`config.mk`:
```
export PLATFORM = asap7
export DESIGN_NAME = serial_adder_nb
export DESIGN_NICKNAME = d
export VERILOG_FILES = /design/src/rtl/serial_adder_pkg.sv /design/src/rtl/adder_chunk.sv /design/src/rtl/serial_adder_nb.sv
export SDC_FILE = /design/constraint.sdc
export NUM_CORES = 1
export LEC_CHECK = 0
export ABC_AREA = 1
export BUFFER_PORTS_ARGS = -buffer_cell BUFx2_ASAP7_75t_R
export CAP_MARGIN = 20
export CORE_UTILIZATION = 61
export CORNER = BC
export CTS_BUF_LIST = BUFx4_ASAP7_75t_R BUFx8_ASAP7_75t_R BUFx16f_ASAP7_75t_R
export CTS_CLUSTER_SIZE = 12
export DETAILED_ROUTE_END_ITERATION = 8
export PLACE_DENSITY = 0.93
export SETUP_SLACK_MARGIN = 2.0
export SLEW_MARGIN = 10
export SYNTH_ARGS = -nofsm -noshare
export SYNTH_HDL_FRONTEND = slang
export SYNTH_HIERARCHICAL = 1
export SYNTH_MINIMUM_KEEP_SIZE = 0
export SYNTH_SLANG_ARGS = --single-unit
export TNS_END_PERCENT = 10
```
`constraint.sdc`:
```
# times in ps, capacitances in fF
create_clock -name clk -period 855 [get_ports clk]
set_input_delay 85.5 -clock clk [delete_from_list [all_inputs] [get_ports clk]]
set_output_delay 85.5 -clock clk [all_outputs]
set_load 3 [all_outputs]
```
`src/rtl/serial_adder_pkg.sv`:
```
// Shared types and sizing helpers for the serial_adder_nb chunked adder.
package serial_adder_pkg;

  typedef enum logic [1:0] {
    IDLE = 2'd0,
    RUN  = 2'd1,
    DONE = 2'd2
  } adder_state_t;

  // Step counter width; a single-step build still needs a 1-bit counter.
  function automatic int unsigned cnt_width(input int unsigned steps);
    return (steps > 1) ? $clog2(steps) : 1;
  endfunction

endpackage

```
`src/rtl/adder_chunk.sv`:
```
// Combinational CHUNK-bit ripple adder built from full-adder cells; exposes the
// carry into the MSB so the caller can form signed overflow.
module adder_chunk #(
  parameter int unsigned CHUNK = 4
) (
  input  logic [CHUNK-1:0] a,
  input  logic [CHUNK-1:0] b,
  input  logic             cin,
  output logic [CHUNK-1:0] sum_c,
  output logic             cout_c,
  output logic             cmsb_c
);

  logic [CHUNK:0] c;

  assign c[0] = cin;

  for (genvar i = 0; i < CHUNK; i++) begin : g_fulladder
    assign sum_c[i] = a[i] ^ b[i] ^ c[i];
    assign c[i+1]   = (a[i] & b[i]) | (c[i] & (a[i] ^ b[i]));
  end

  assign cout_c = c[CHUNK];
  assign cmsb_c = c[CHUNK-1];

endmodule

```
`src/rtl/serial_adder_nb.sv`:
```
// Multi-cycle WIDTH-bit adder processing CHUNK bits per clock with valid/ready
// handshakes. Define SERIAL_ADDER_SUB_EN to add the 'sub' port (in1 - in2).
module serial_adder_nb
  import serial_adder_pkg::*;
#(
  parameter int unsigned WIDTH = 16,
  parameter int unsigned CHUNK = 4
) (
  input  logic             clk,
  input  logic             rstN,
  input  logic             inValid,
  output logic             inReady,
  input  logic             carryIn,
  input  logic [WIDTH-1:0] in1,
  input  logic [WIDTH-1:0] in2,
  output logic             outValid,
  input  logic             outReady,
  output logic [WIDTH-1:0] out,
  output logic             carryOut,
  output logic             overflow
`ifdef SERIAL_ADDER_SUB_EN
  ,
  input  logic             sub
`endif
);

  localparam int unsigned STEPS = WIDTH / CHUNK;
  localparam int unsigned CW    = cnt_width(STEPS);
  localparam logic [CW-1:0] LAST = CW'(STEPS - 1);

  adder_state_t     state_q;
  logic [WIDTH-1:0] a_q;
  logic [WIDTH-1:0] b_q;
  logic [WIDTH-1:0] out_q;
  logic [CW-1:0]    cnt_q;
  logic             carry_q;
  logic             ovf_q;
  logic             valid_q;

  int unsigned      base_c;
  logic [CHUNK-1:0] a_k;
  logic [CHUNK-1:0] b_k;
  logic [CHUNK-1:0] sum_k;
  logic             cout_k;
  logic             cmsb_k;

  // Select the operand slice for the current step.
  assign base_c = 32'(cnt_q) * CHUNK;
  assign a_k    = a_q[base_c +: CHUNK];
  assign b_k    = b_q[base_c +: CHUNK];

  adder_chunk #(.CHUNK(CHUNK)) u_chunk (
    .a      (a_k),
    .b      (b_k),
    .cin    (carry_q),
    .sum_c  (sum_k),
    .cout_c (cout_k),
    .cmsb_c (cmsb_k)
  );

  // Sequencer: accept, STEPS chunk additions, then hold result until taken.
  always_ff @(posedge clk or negedge rstN) begin
    if (!rstN) begin
      state_q <= IDLE;
      a_q     <= '0;
      b_q     <= '0;
      out_q   <= '0;
      cnt_q   <= '0;
      carry_q <= 1'b0;
      ovf_q   <= 1'b0;
      valid_q <= 1'b0;
    end else begin
      case (state_q)
        IDLE: begin
          if (inValid) begin
            a_q <= in1;
`ifdef SERIAL_ADDER_SUB_EN
            b_q     <= sub ? ~in2 : in2;
            carry_q <= sub ? 1'b1 : carryIn;
`else
            b_q     <= in2;
            carry_q <= carryIn;
`endif
            out_q   <= '0;
            ovf_q   <= 1'b0;
            cnt_q   <= '0;
            state_q <= RUN;
          end
        end
        RUN: begin
          out_q[base_c +: CHUNK] <= sum_k;
          carry_q                <= cout_k;
          if (cnt_q == LAST) begin
            ovf_q   <= cmsb_k ^ cout_k;
            valid_q <= 1'b1;
            state_q <= DONE;
          end else begin
            cnt_q <= cnt_q + CW'(1);
          end
        end
        DONE: begin
          if (outReady) begin
            valid_q <= 1'b0;
            state_q <= IDLE;
          end
        end
        default: begin
          valid_q <= 1'b0;
          state_q <= IDLE;
        end
      endcase
    end
  end

  assign inReady  = (state_q == IDLE);
  assign outValid = valid_q;
  assign out      = out_q;
  assign carryOut = carry_q;
  assign overflow = ovf_q;

endmodule
```
---- After elaboration in Yosys (flattened, before gate mapping) ----
Cells that the tools add are included.
operators by class
  mux-type cells .......................... 18
  equal/unequal tests ..................... 7
  shift operators ......................... 4
  bitwise logic cells ..................... 22
  reduce and logical (&&, ||, !) cells .... 8
  $add $sub $neg .......................... 2
operator list
  kind                       count
  $neg A4 Y34                1
  $shift A4 B34 Y16 const A  1
  $shiftx A4 B34 Y16         1
  $pmux W16 S2               1
  $shiftx A16 B5 Y4          2
  $bwmux W16                 1
  $mux W16                   1
  $reduce_and A3 Y1          4
  $mux W2                    5
  $xor A1 B1 Y1              9
  $and A1 B1 Y1              8
  $ne A2 B2 Y1 const B       4
  $pmux W2 S3                1
  $mux W1                    5
  $eq A2 B2 Y1 const B       2
  $or A1 B1 Y1               4
  $pmux W1 S2                2
  $pmux W2 S2                1
  $reduce_and A2 Y1          2
  $pmux W1 S3                1
  $add A2 B1 Y2 const B      1
  $eq A2 B1 Y1 const B       1
  $logic_not A2 Y1           1
  $reduce_bool A2 Y1         1
  $not A1 Y1                 1
storage, ports and cells
  logic and storage cells ................. 69
  output and inout port bits .............. 20
  register bits ........................... 55

---- Depth between registers and ports, before layout ----
Gate-level depths: netlist of the first run.
  word-level depth ........................ 13
  mapped depth ............................ 16
  mapped depth without buffers ............ 16

---- Modules after synthesis ----
Netlist of the first run, hierarchy kept.
modules (own cells, without submodules)
  module           cells each  times used  area each (um^2)
  serial_adder_nb  273         1           40.226
  adder_chunk      12          1           1.400

---- Worst setup path after synthesis of the first run ----
Ideal clock, no wire load.
  path type ............................... register -> register
  start point ............................. register cnt_q[0]
  end point ............................... register out_q[7], in the netlist out[7]
  setup time .............................. 15.3 ps
  setup slack ............................. 506.8 ps
  period minus slack after synthesis ...... 348.2 ps
  required time ........................... 839.7 ps
  path buffers ............................ 0
  cell stages (with the launch flop) ...... 17
  arrival time ............................ 332.9 ps
  path through ............................ DFFASRHQNx1 -> INVx2 -> NAND2x1 -> INVx2 -> AOI22x1 -> OAI21x1 -> FAx1 -> INVx3 -> FAx1 -> INVx3 -> FAx1 -> INVx3 -> FAx1 -> INVx3 -> INVx1 -> OR3x1 -> OAI21x1
on the way
  word-level cells in the longest chain between the ends .. 12
  elaborated cells on any way between the ends .. 24
ends and longest elaborated chain
  what                             RTL line               source
  from (decl)                      serial_adder_nb.sv:35  logic [CW-1:0] cnt_q;
  from (signal assigned)           serial_adder_nb.sv:98  cnt_q <= cnt_q + CW'(1);
  $shiftx A16 B5 Y4 *              serial_adder_nb.sv:50  assign b_k = b_q[base_c +: CHUNK];
  named net b_k[0]                 serial_adder_nb.sv:42  logic [CHUNK-1:0] b_k;
  $xor A1 B1 Y1                    adder_chunk.sv:20      assign c[i+1] = (a[i] & b[i]) | (c[i] & (a[i] ^ b[i]));
  $and A1 B1 Y1                    adder_chunk.sv:20
  $or A1 B1 Y1 *                   adder_chunk.sv:20
  $and A1 B1 Y1 *                  adder_chunk.sv:20
  $or A1 B1 Y1 *                   adder_chunk.sv:20
  $and A1 B1 Y1 *                  adder_chunk.sv:20
  $or A1 B1 Y1 *                   adder_chunk.sv:20
  named net cmsb_k                 serial_adder_nb.sv:45  logic cmsb_k;
  $xor A1 B1 Y1 *                  adder_chunk.sv:19      assign sum_c[i] = a[i] ^ b[i] ^ c[i];
  named net sum_k[3]               serial_adder_nb.sv:43  logic [CHUNK-1:0] sum_k;
  $shiftx A4 B34 Y16 *             serial_adder_nb.sv:91  out_q[base_c +: CHUNK] <= sum_k;
  $bwmux W16 *                     serial_adder_nb.sv:91
  $pmux W16 S2 *                   serial_adder_nb.sv:73  case (state_q)
  to (signal, indexed assignment)  serial_adder_nb.sv:91
  to (decl)                        serial_adder_nb.sv:34  logic [WIDTH-1:0] out_q;
The timed path passes the listed nets; every way through them passes the cells marked *.
A chain may end at the register's enable or synchronous reset.

---- Final worst setup path of the first run ----
  start point ............................. register cnt_q[1]
  end point ............................... register out_q[3], in the netlist out[3]
The elaborated chain is that of the path after synthesis.

==> results of run 1 <==
-- area by class of cell --
| cell class | count | area (um2) |
|---|---|---|
| inverters | 56 | 2.77 |
| clock inverters | 1 | 0.0583 |
| multi-input cells | 162 | 17.0 |
| flip-flops and latches | 55 | 20.8 |
| tie cells | 55 | 2.41 |
| clock buffers | 6 | 0.685 |
| well taps | 60 | 1.75 |
| repair buffers | 58 | 4.72 |
| fillers | 343 | 16.3 |
-- metrics by stage --
step                      worst slack, ps  hold WS (ps)  utilization (%)
after floorplan                       507          36.9                -
after global placement                452          38.1             73.5
after detailed placement              445          38.2             73.5
after CTS                             440          38.3             74.6
after global routing                  422          39.2             75.5
final                                 440          38.1             75.5
-- worst max path at each step --
stage	slack [ps]	depth (start not counted)	end
CTS	440	15	out[3]
global placement	452	15	out[7]
floorplan	507	16	out[7]
detailed placement	445	15	out[3]
finish	440	15	out[3]
global route	422	15	out[7]
-- cells in the final DEF (no fill, tap or decap), types with 8 or more instances in the layout --
cell          n
DFFASRHQNx1  55
INVx3         9
AND2x2        8
AO21x1       10
BUFx2        56
OR3x1         8
OAI21x1      33
NAND2x1      46
AOI22x1       8
INVx1        43
OA21x2       32
TIEHIx1      55
-- synthesized netlist by cell type --
| cell | n | area share (%) |
|---|---|---|
| DFFASRHQNx1 | 55 | 50 |
| NAND2x1 | 46 | 9.7 |
| INVx1 | 43 | 4.5 |
| OAI21x1 | 33 | 9.2 |
| OA21x2 | 32 | 7.8 |
| AO21x1 | 10 | 2.1 |
| INVx3 | 9 | 1.6 |
| AND2x2 | 8 | 1.7 |
| AOI22x1 | 8 | 2.8 |
| OR3x1 | 8 | 1.7 |
| BUFx2 | 5 | 0.88 |
| NOR2x1 | 5 | 1.1 |
| BUFx3 | 4 | 0.84 |
| FAx1 | 4 | 2.0 |
| INVx2 | 4 | 0.56 |
| NAND2x2 | 2 | 0.70 |
| AND2x4 | 1 | 0.35 |
| AO22x1 | 1 | 0.32 |
| AOI21x1 | 1 | 0.28 |
| BUFx4f | 1 | 0.28 |
| BUFx6f | 1 | 0.35 |
| NAND3x1 | 1 | 0.39 |
| NOR2x2 | 1 | 0.35 |
| TIEHIx1 | 1 | 0.11 |
| XOR2x2 | 1 | 0.39 |
-- flip-flops by register name, summed over array words and instances (netlist names) --
signal	flops
a_q	16
b_q	16
out	16
cnt_q	2
state_q	2
carryOut	1
outValid	1
overflow	1
-- layer usage --
metal / up-vias / routed length [um]
M7: - / 0
M6: 0 / 0
M5: 0 / 26
M4: 30 / 61
M3: 147 / 348
M2: 1472 / 241
M1: 1041 / -
-- critical path: cells and delay by family (launching register included) --
| family | cells | cell delay [ps] |
|---|---|---|
| fa+ha+maj | 4 | 119 |
| flops | 1 | 89 |
| buf+inv | 6 | 77 |
| simple gates | 2 | 74 |
| compound gates | 3 | 40 |
-- cells by family (layout without fill, tap and decap cells) --
kind of cell	count (synthesis)	after routing	share of synthesized area, %
and+or+nand+nor	72	72	15.9
adders and majority gates	4	4	1.96
DFF	55	55	50.1
other	1	55	0.105
xor gates and xnor gates	1	1	0.385
AOI/OAI and AO/OA	85	85	22.6
buffers and inverters	67	121	9.00
==> flow_summary.yaml, run 1 <==
run_status:
  status: "finished, final reports clean"
cells_and_area:
  stdcell_count: 453
  antennaDiodeCount: 0
  final_nets: 434
  areaGrowthSynthToFinish_pct: 20.7
  final_layout_size_suffix_gt1_share_pct: 31.3
  fin_area_um2: 50.2
setup_path:
  required_ps: 885
  cpPeakStageDelay_ps: 89
  crit_fanout: 14
  timing.rr.end: "out[3]"
  crit_start: "cnt_q[1]"
  endpoint_kind: "flop"
  cp-start-kind: "flop"
  worst-setup-path-type: "reg2reg"
  reg2regPathDepth: 15
  path_cells: "NAND2x1, INVx2, AOI22x1, OAI21x1, FAx1, INVx3, FAx1, INVx3, FAx1, INVx3, FAx1, INVx3, INVx1, OR3x1, OAI21x1"
  reg2reg_slack_ps: 440
  cp.arrival_ps: 444
  cp_slowest_cell: "DFFASRHQNx1"
  regToRegStartpoint: "cnt_q[1]"
global_route:
  grt_max_degree: 71
  grt-busiest-layer: "M2"
  use_m3_pct: 16.3
  grt_use_total_pct: 8.26
  grt_util_m2_pct: 18.6
  m4_usage_pct: 3.29
  grt_pass1_vias: 2571
  gr-total-overflow: 0
  grt_first_pass_wirelength_um: 1160
timing:
  slew_viol_final: 0
  setup_viol: 0
  fmax_mhz: 2410
  worst_pin_slew_ps: 182
  grt_setup_unrepaired: "false"
  fin_tns_setup_ps: 0
  min_period_ps: 415
  finClkSkew_ps: 3.84
  slew_headroom_pct: 43.0
  hold_viol_final: 0
  fin_crit_sh_pct: 48.5
synthesis:
  postSynthCellCount: 285
  yosysWarnings: 33
  avgSynthCellArea_um2: 0.146
  synth_cell_types: 25
  ys_seq_elements: 55
  ys_seq_area_share_pct: 50.1
  netlist_area_um2: 41.6
detailed_routing:
  wirelength_um: 678
  viasPerCell: 5.94
  wire_per_inst_um: 1.50
  final_antenna_net_count: 0
  vias: 2690
  drt_iter0_markers: 60
  drt_pre_antenna_iters: 3
  drc_errors: 0
clocking:
  ctsResizeCount: 0
  clock_sinks: 55
  cts_setup_buffers: 0
  cts_hold_buf: 0
  clock-root-buffer: "BUFx4"
  clk_latency_ps: 44
  cts.path.max_buffers: 2
  clk_pin_slew_worst_paths_ps: 21
  cts_made_buffers: 5
  htree_levels: 2
  cts_tree: "done"
hold_path:
  hold_path_class: "reg2reg"
  min_to: "out[5]"
  whs_path_depth: 1
  hold_start: "out[5]"
floorplanning:
  rows: 30
  core_region_area_um2: 66.5
  die_h_um: 10.3
  dieArea_um2: 105
  die_w_um: 10.3
  ios: 57
  start_util_pct: 62.6
place:
  place_inst: 444
  hpwlAfterDp_um: 542
  place.gp.congestion: 0.546
  io_buffers: 56
  place_area_um2: 48.8
job:
  max-cap-violations: 0
Power of run 1 is not shown: default switching activity piles up to over one toggle a cycle in this logic, so the estimate is an artifact.
==> inputs of run 2 (changes only) <==
--- a/config.mk
+++ b/config.mk
@@ -8,12 +8,12 @@
 export ABC_AREA = 1
 export BUFFER_PORTS_ARGS = -buffer_cell BUFx2_ASAP7_75t_R
 export CAP_MARGIN = 20
-export CORE_UTILIZATION = 61
+export CORE_UTILIZATION = 51
 export CORNER = BC
 export CTS_BUF_LIST = BUFx4_ASAP7_75t_R BUFx8_ASAP7_75t_R BUFx16f_ASAP7_75t_R
 export CTS_CLUSTER_SIZE = 12
 export DETAILED_ROUTE_END_ITERATION = 8
-export PLACE_DENSITY = 0.93
+export PLACE_DENSITY = 0.84
 export SETUP_SLACK_MARGIN = 2.0
 export SLEW_MARGIN = 10
 export SYNTH_ARGS = -nofsm -noshare
==> constraint.sdc (replaced) <==
# times in ps, capacitances in fF
create_clock -name clk -period 380 [get_ports clk]
set_input_delay 38 -clock clk [delete_from_list [all_inputs] [get_ports clk]]
set_output_delay 38 -clock clk [all_outputs]
set_load 3 [all_outputs]
==> flow_summary.yaml, run 2 (synthesis results as in run 1) <==
global_route:
  grt-busiest-layer: "M2"
  grt_pass1_vias: 2630
  grt_max_degree: 56
  use_m3_pct: 15.1
  grt_first_pass_wirelength_um: 1210
  grt_util_m2_pct: 16.4
  grt_use_total_pct: 7.47
  gr-total-overflow: 0
  m4_usage_pct: 2.69
setup_path:
  regToRegStartpoint: "cnt_q[1]"
  required_ps: 412
  endpoint_kind: "flop"
  path_cells: "NAND2x1, INVx2, AOI22x1, OAI21x1, FAx1, INVx3, FAx1, INVx3, FAx1, INVx3, FAx1, INVx3, INVx1, OR3x1, OAI21x1"
  crit_buf_inv: 6
  crit_family: "adder cells"
  worst-setup-path-type: "reg2reg"
  cp-start-kind: "flop"
  cp_slowest_cell: "DFFASRHQNx1"
  cpPeakStageDelay_ps: 58
  crit_start: "cnt_q[1]"
  cp.arrival_ps: 399
  crit_fanout: 8
place:
  place.gp.congestion: 0.530
  hpwlAfterDp_um: 565
  io_buffers: 56
  place_inst: 454
timing:
  min_period_ps: 368
  slew_viol_final: 0
  finClkSkew_ps: 5.31
  worst_pin_slew_ps: 204
  hold_viol_final: 0
  fin_crit_sh_pct: 96.8
  fin_tns_setup_ps: 0
  slew_headroom_pct: 36.2
  setup_viol: 0
  grt_setup_unrepaired: "false"
  fmax_mhz: 2720
floorplanning:
  core_region_area_um2: 79.9
  ios: 57
  dieArea_um2: 122
  rows: 33
  die_w_um: 11.0
  die_h_um: 11.0
  start_util_pct: 52.1
clocking:
  htree_levels: 2
  cts_setup_buffers: 0
  clock_sinks: 55
  clk_pin_slew_worst_paths_ps: 27
  cts_tree: "done"
  cts_made_buffers: 5
  cts_hold_buf: 0
  ctsResizeCount: 0
  clk_latency_ps: 47
  cts.path.max_buffers: 2
  clock-root-buffer: "BUFx4"
hold_path:
  hold_start: "in1[7]"
  hold_path_class: "in2reg"
cells_and_area:
  mostFrequentLayoutCells: "BUFx2, DFFASRHQNx1, TIEHIx1"
  final_nets: 436
  stdcell_count: 462
  seq_area_um2: 20.8
  multi_input_area_um2: 17.0
  antennaDiodeCount: 0
  fill_cells: 448
  areaGrowthSynthToFinish_pct: 21.1
  mostFrequentLayoutCell: "BUFx2"
  final_layout_size_suffix_gt1_share_pct: 32.1
detailed_routing:
  drt_iter0_markers: 68
  viasPerCell: 5.76
  route.m3.wl_um: 353
  drt_pre_antenna_iters: 2
  final_antenna_net_count: 0
  vias: 2661
  drc_errors: 0
  wl_m4_um: 58
  wire_per_inst_um: 1.52
  m2Wirelength_um: 261
  wirelength_um: 701
run_status:
  status: "finished, final reports clean"
job:
  max-cap-violations: 0
-- run 2: changes by cell type in the layout (fill, tap and decap cells not counted), sizes merged --
cell,change
CKINVDC,+1
INV,+1
BUF,+1
-- run 2: metrics by stage --
stage | hold WS, ps | setup slack [ps] | utilization, % | instance area (um2)
floorplan | 21.1 | 31.8 | - | 44.0
global placement | 38.1 | 24.7 | 61.8 | 49.4
detailed placement | 38.2 | 17.1 | 61.8 | 49.4
CTS | 3.73 | 12.9 | 63.1 | 50.4
global route | 2.20 | 3.34 | 63.1 | 50.4
finish | 2.74 | 12.3 | 63.1 | 50.4
-- run 2: layout make-up --
| type | instances | share of cell area (%) |
|---|---|---|
| tap | 66 | 3.82 |
| multi-input combinational | 162 | 33.8 |
| tie | 55 | 4.77 |
| timing repair buffer | 60 | 8.79 |
| clock inverter | 3 | 0.954 |
| inverter | 56 | 5.49 |
| clock buffer | 5 | 1.01 |
| sequential | 55 | 41.4 |
-- run 2: worst reg2reg max path, delay by kind of cell (launching register included) --
family,cells,stage delay [ps]
and+or+nand+nor,2,58
AOI/OAI and AO/OA,3,40
adders and majority gates,4,118
DFF,1,58
buffers and inverters,6,77
-- run 2: path summary, 6_finish.rpt --
| kind | slack (ps) | cells after the start | end |
|---|---|---|---|
| max | 12 | 15 | out[3] |
| min | 3 | 2 | a_q[7] |
| max reg2reg | 12 | 15 | out[3] |
| min reg2reg | 38 | 1 | out[4] |
| max in group asynchronous | 318 | 1 | a_q[12] |
| min in group asynchronous | 22 | 1 | overflow |
-- run 2: per-layer routing --
| metal | vias up | share of wire [%] |
|---|---|---|
| M7 | - | 0 |
| M6 | 0 | 0 |
| M5 | 0 | 4.0 |
| M4 | 28 | 8.3 |
| M3 | 131 | 50 |
| M2 | 1456 | 37 |
| M1 | 1046 | - |
Power of run 2 is left out for the same reason.
==> inputs of run 3 (changes only) <==
==> constraint.sdc (replaced) <==
# times in ps, capacitances in fF
create_clock -name clk -period 300 [get_ports clk]
set_input_delay 30 -clock clk [delete_from_list [all_inputs] [get_ports clk]]
set_output_delay 30 -clock clk [all_outputs]
set_load 3 [all_outputs]
==> flow_summary.yaml, run 3 (synthesis results as in run 1) <==
run_status:
  status: "finished with violations"
  violations: "setup timing"
clocking:
  cts_made_buffers: 5
  cts_tree: "done"
  clock-root-buffer: "BUFx4"
  htree_levels: 2
  clock_sinks: 55
  clk_pin_slew_worst_paths_ps: 22
  cts.path.max_buffers: 2
  clk_latency_ps: 44
job:
  max-cap-violations: 0
timing:
  fmax_mhz: 3180
  worst_slack_ps: -14.0
  min_period_ps: 314
  slew_viol_final: 0
  hold_viol_final: 0
  grt_setup_unrepaired: "true"
  finClkSkew_ps: 3.06
  slew_headroom_pct: 39.2
  setup_viol: 4
  fin_crit_sh_pct: 105
  worst_pin_slew_ps: 195
floorplanning:
  die_h_um: 11.0
  dieArea_um2: 122
  die_w_um: 11.0
  rows: 33
  core_region_area_um2: 79.9
  start_util_pct: 52.1
  ios: 57
place:
  place.gp.congestion: 0.534
  io_buffers: 56
  hpwlAfterDp_um: 564
  place_inst: 467
setup_path:
  crit_family: "adder cells"
  cp-start-kind: "flop"
  worst-setup-path-type: "reg2reg"
  crit_buf_inv: 7
  required_ps: 330
  crit_fanout: 4
  endpoint_kind: "flop"
  path_cells: "INVx2, NAND2x2, INVx4, AOI22x1, OAI21x1, FAx1, INVx3, FAx1, INVx3, FAx1, INVx3, FAx1, INVx3, INVx2, OR3x1, OAI21x1"
  cp.arrival_ps: 344
  cpPeakStageDelay_ps: 55
  cp_slowest_cell: "DFFASRHQNx1"
cells_and_area:
  antennaDiodeCount: 0
  mostFrequentLayoutCells: "BUFx2, DFFASRHQNx1, TIEHIx1"
  fill_cells: 416
  seq_area_um2: 20.8
  areaGrowthSynthToFinish_pct: 30.5
  mostFrequentLayoutCell: "BUFx2"
  multi_input_area_um2: 17.1
  final_layout_size_suffix_gt1_share_pct: 40.0
  stdcell_count: 511
  final_nets: 485
detailed_routing:
  wire_per_inst_um: 1.45
  drt_pre_antenna_iters: 2
  viasPerCell: 5.69
  final_antenna_net_count: 0
  vias: 2907
  drc_errors: 0
  wirelength_um: 741
  drt_iter0_markers: 48
hold_path:
  hold_path_class: "in2reg"
global_route:
  grt_pass1_vias: 2884
  grt_use_total_pct: 7.79
  grt_first_pass_wirelength_um: 1260
  gr-total-overflow: 0
  grt_max_degree: 56
==> run 3: cell types whose count changed in the layout (fill, tap and decap cells not counted), sizes merged <==
cell / delta
BUF: +52
CKINVDC: -1
INV: -2
==> run 3: path summary, 6_finish.rpt <==
| kind | to | cells past startpoint | slack [ps] | startpoint |
|---|---|---|---|---|
| max | out[7] | 16 | -14 | cnt_q[0] |
| min | state_q[1] | 3 | 6 | outReady |
| max reg2reg | out[7] | 16 | -14 | cnt_q[0] |
| min reg2reg | out[5] | 1 | 38 | out[5] |
| max in group asynchronous | b_q[0] | 1 | 240 | rstN |
| min in group asynchronous | out[4] | 1 | 15 | rstN |
==> run 3: layout make-up <==
type | instances | share of cell area (%)
multi-input combinational | 162 | 31.5
tap | 66 | 3.54
sequential | 55 | 38.4
tie | 55 | 4.43
inverter | 56 | 5.21
timing repair buffer | 109 | 15.2
clock buffer | 8 | 1.77
==> run 3: timing repair <==
action	4_1_cts	5_1_grt
hold buffers	32	0
resized for setup	0	2
setup endpoints to repair	7	7
setup buffers	4	0
pin swaps	5	4
gates cloned	0	0
hold endpoints to repair	32	0
==> run 3: per-layer routing <==
layer / up-vias / wire length [um] / share of wire, % / global-route usage (%)
M1: 1144 / - / - / -
M2: 1588 / 263 / 35 / 16.7
M3: 147 / 386 / 52 / 16.4
M4: 28 / 71 / 9.6 / 3.02
M5: 0 / 19 / 2.6 / 1.84
M6: 0 / 0 / 0 / 0
M7: - / 0 / 0 / 0
==> run 3: metrics by stage <==
| step | hold slack, ps | cell area (um2) | setup WS [ps] | TNS, ps | util, % |
|---|---|---|---|---|---|
| floorplan | 13.1 | 44.1 | -34.0 | -123 | - |
| global placement | 38.1 | 50.6 | -11.5 | -39.7 | 63.4 |
| detailed placement | 38.3 | 50.6 | -17.1 | -60.0 | 63.4 |
| CTS | 6.34 | 54.3 | -14.6 | -51.7 | 67.9 |
| global route | 5.39 | 54.3 | -27.1 | -107 | 68.0 |
| finish | 5.89 | 54.3 | -14.0 | -43.7 | 68.0 |
==> run 3: worst min-delay path, stage by stage <==
cell and delay [ps]:
BUFx2 12, NOR2x1 8, AO21x1 14
Power of run 3 is left out for the same reason.
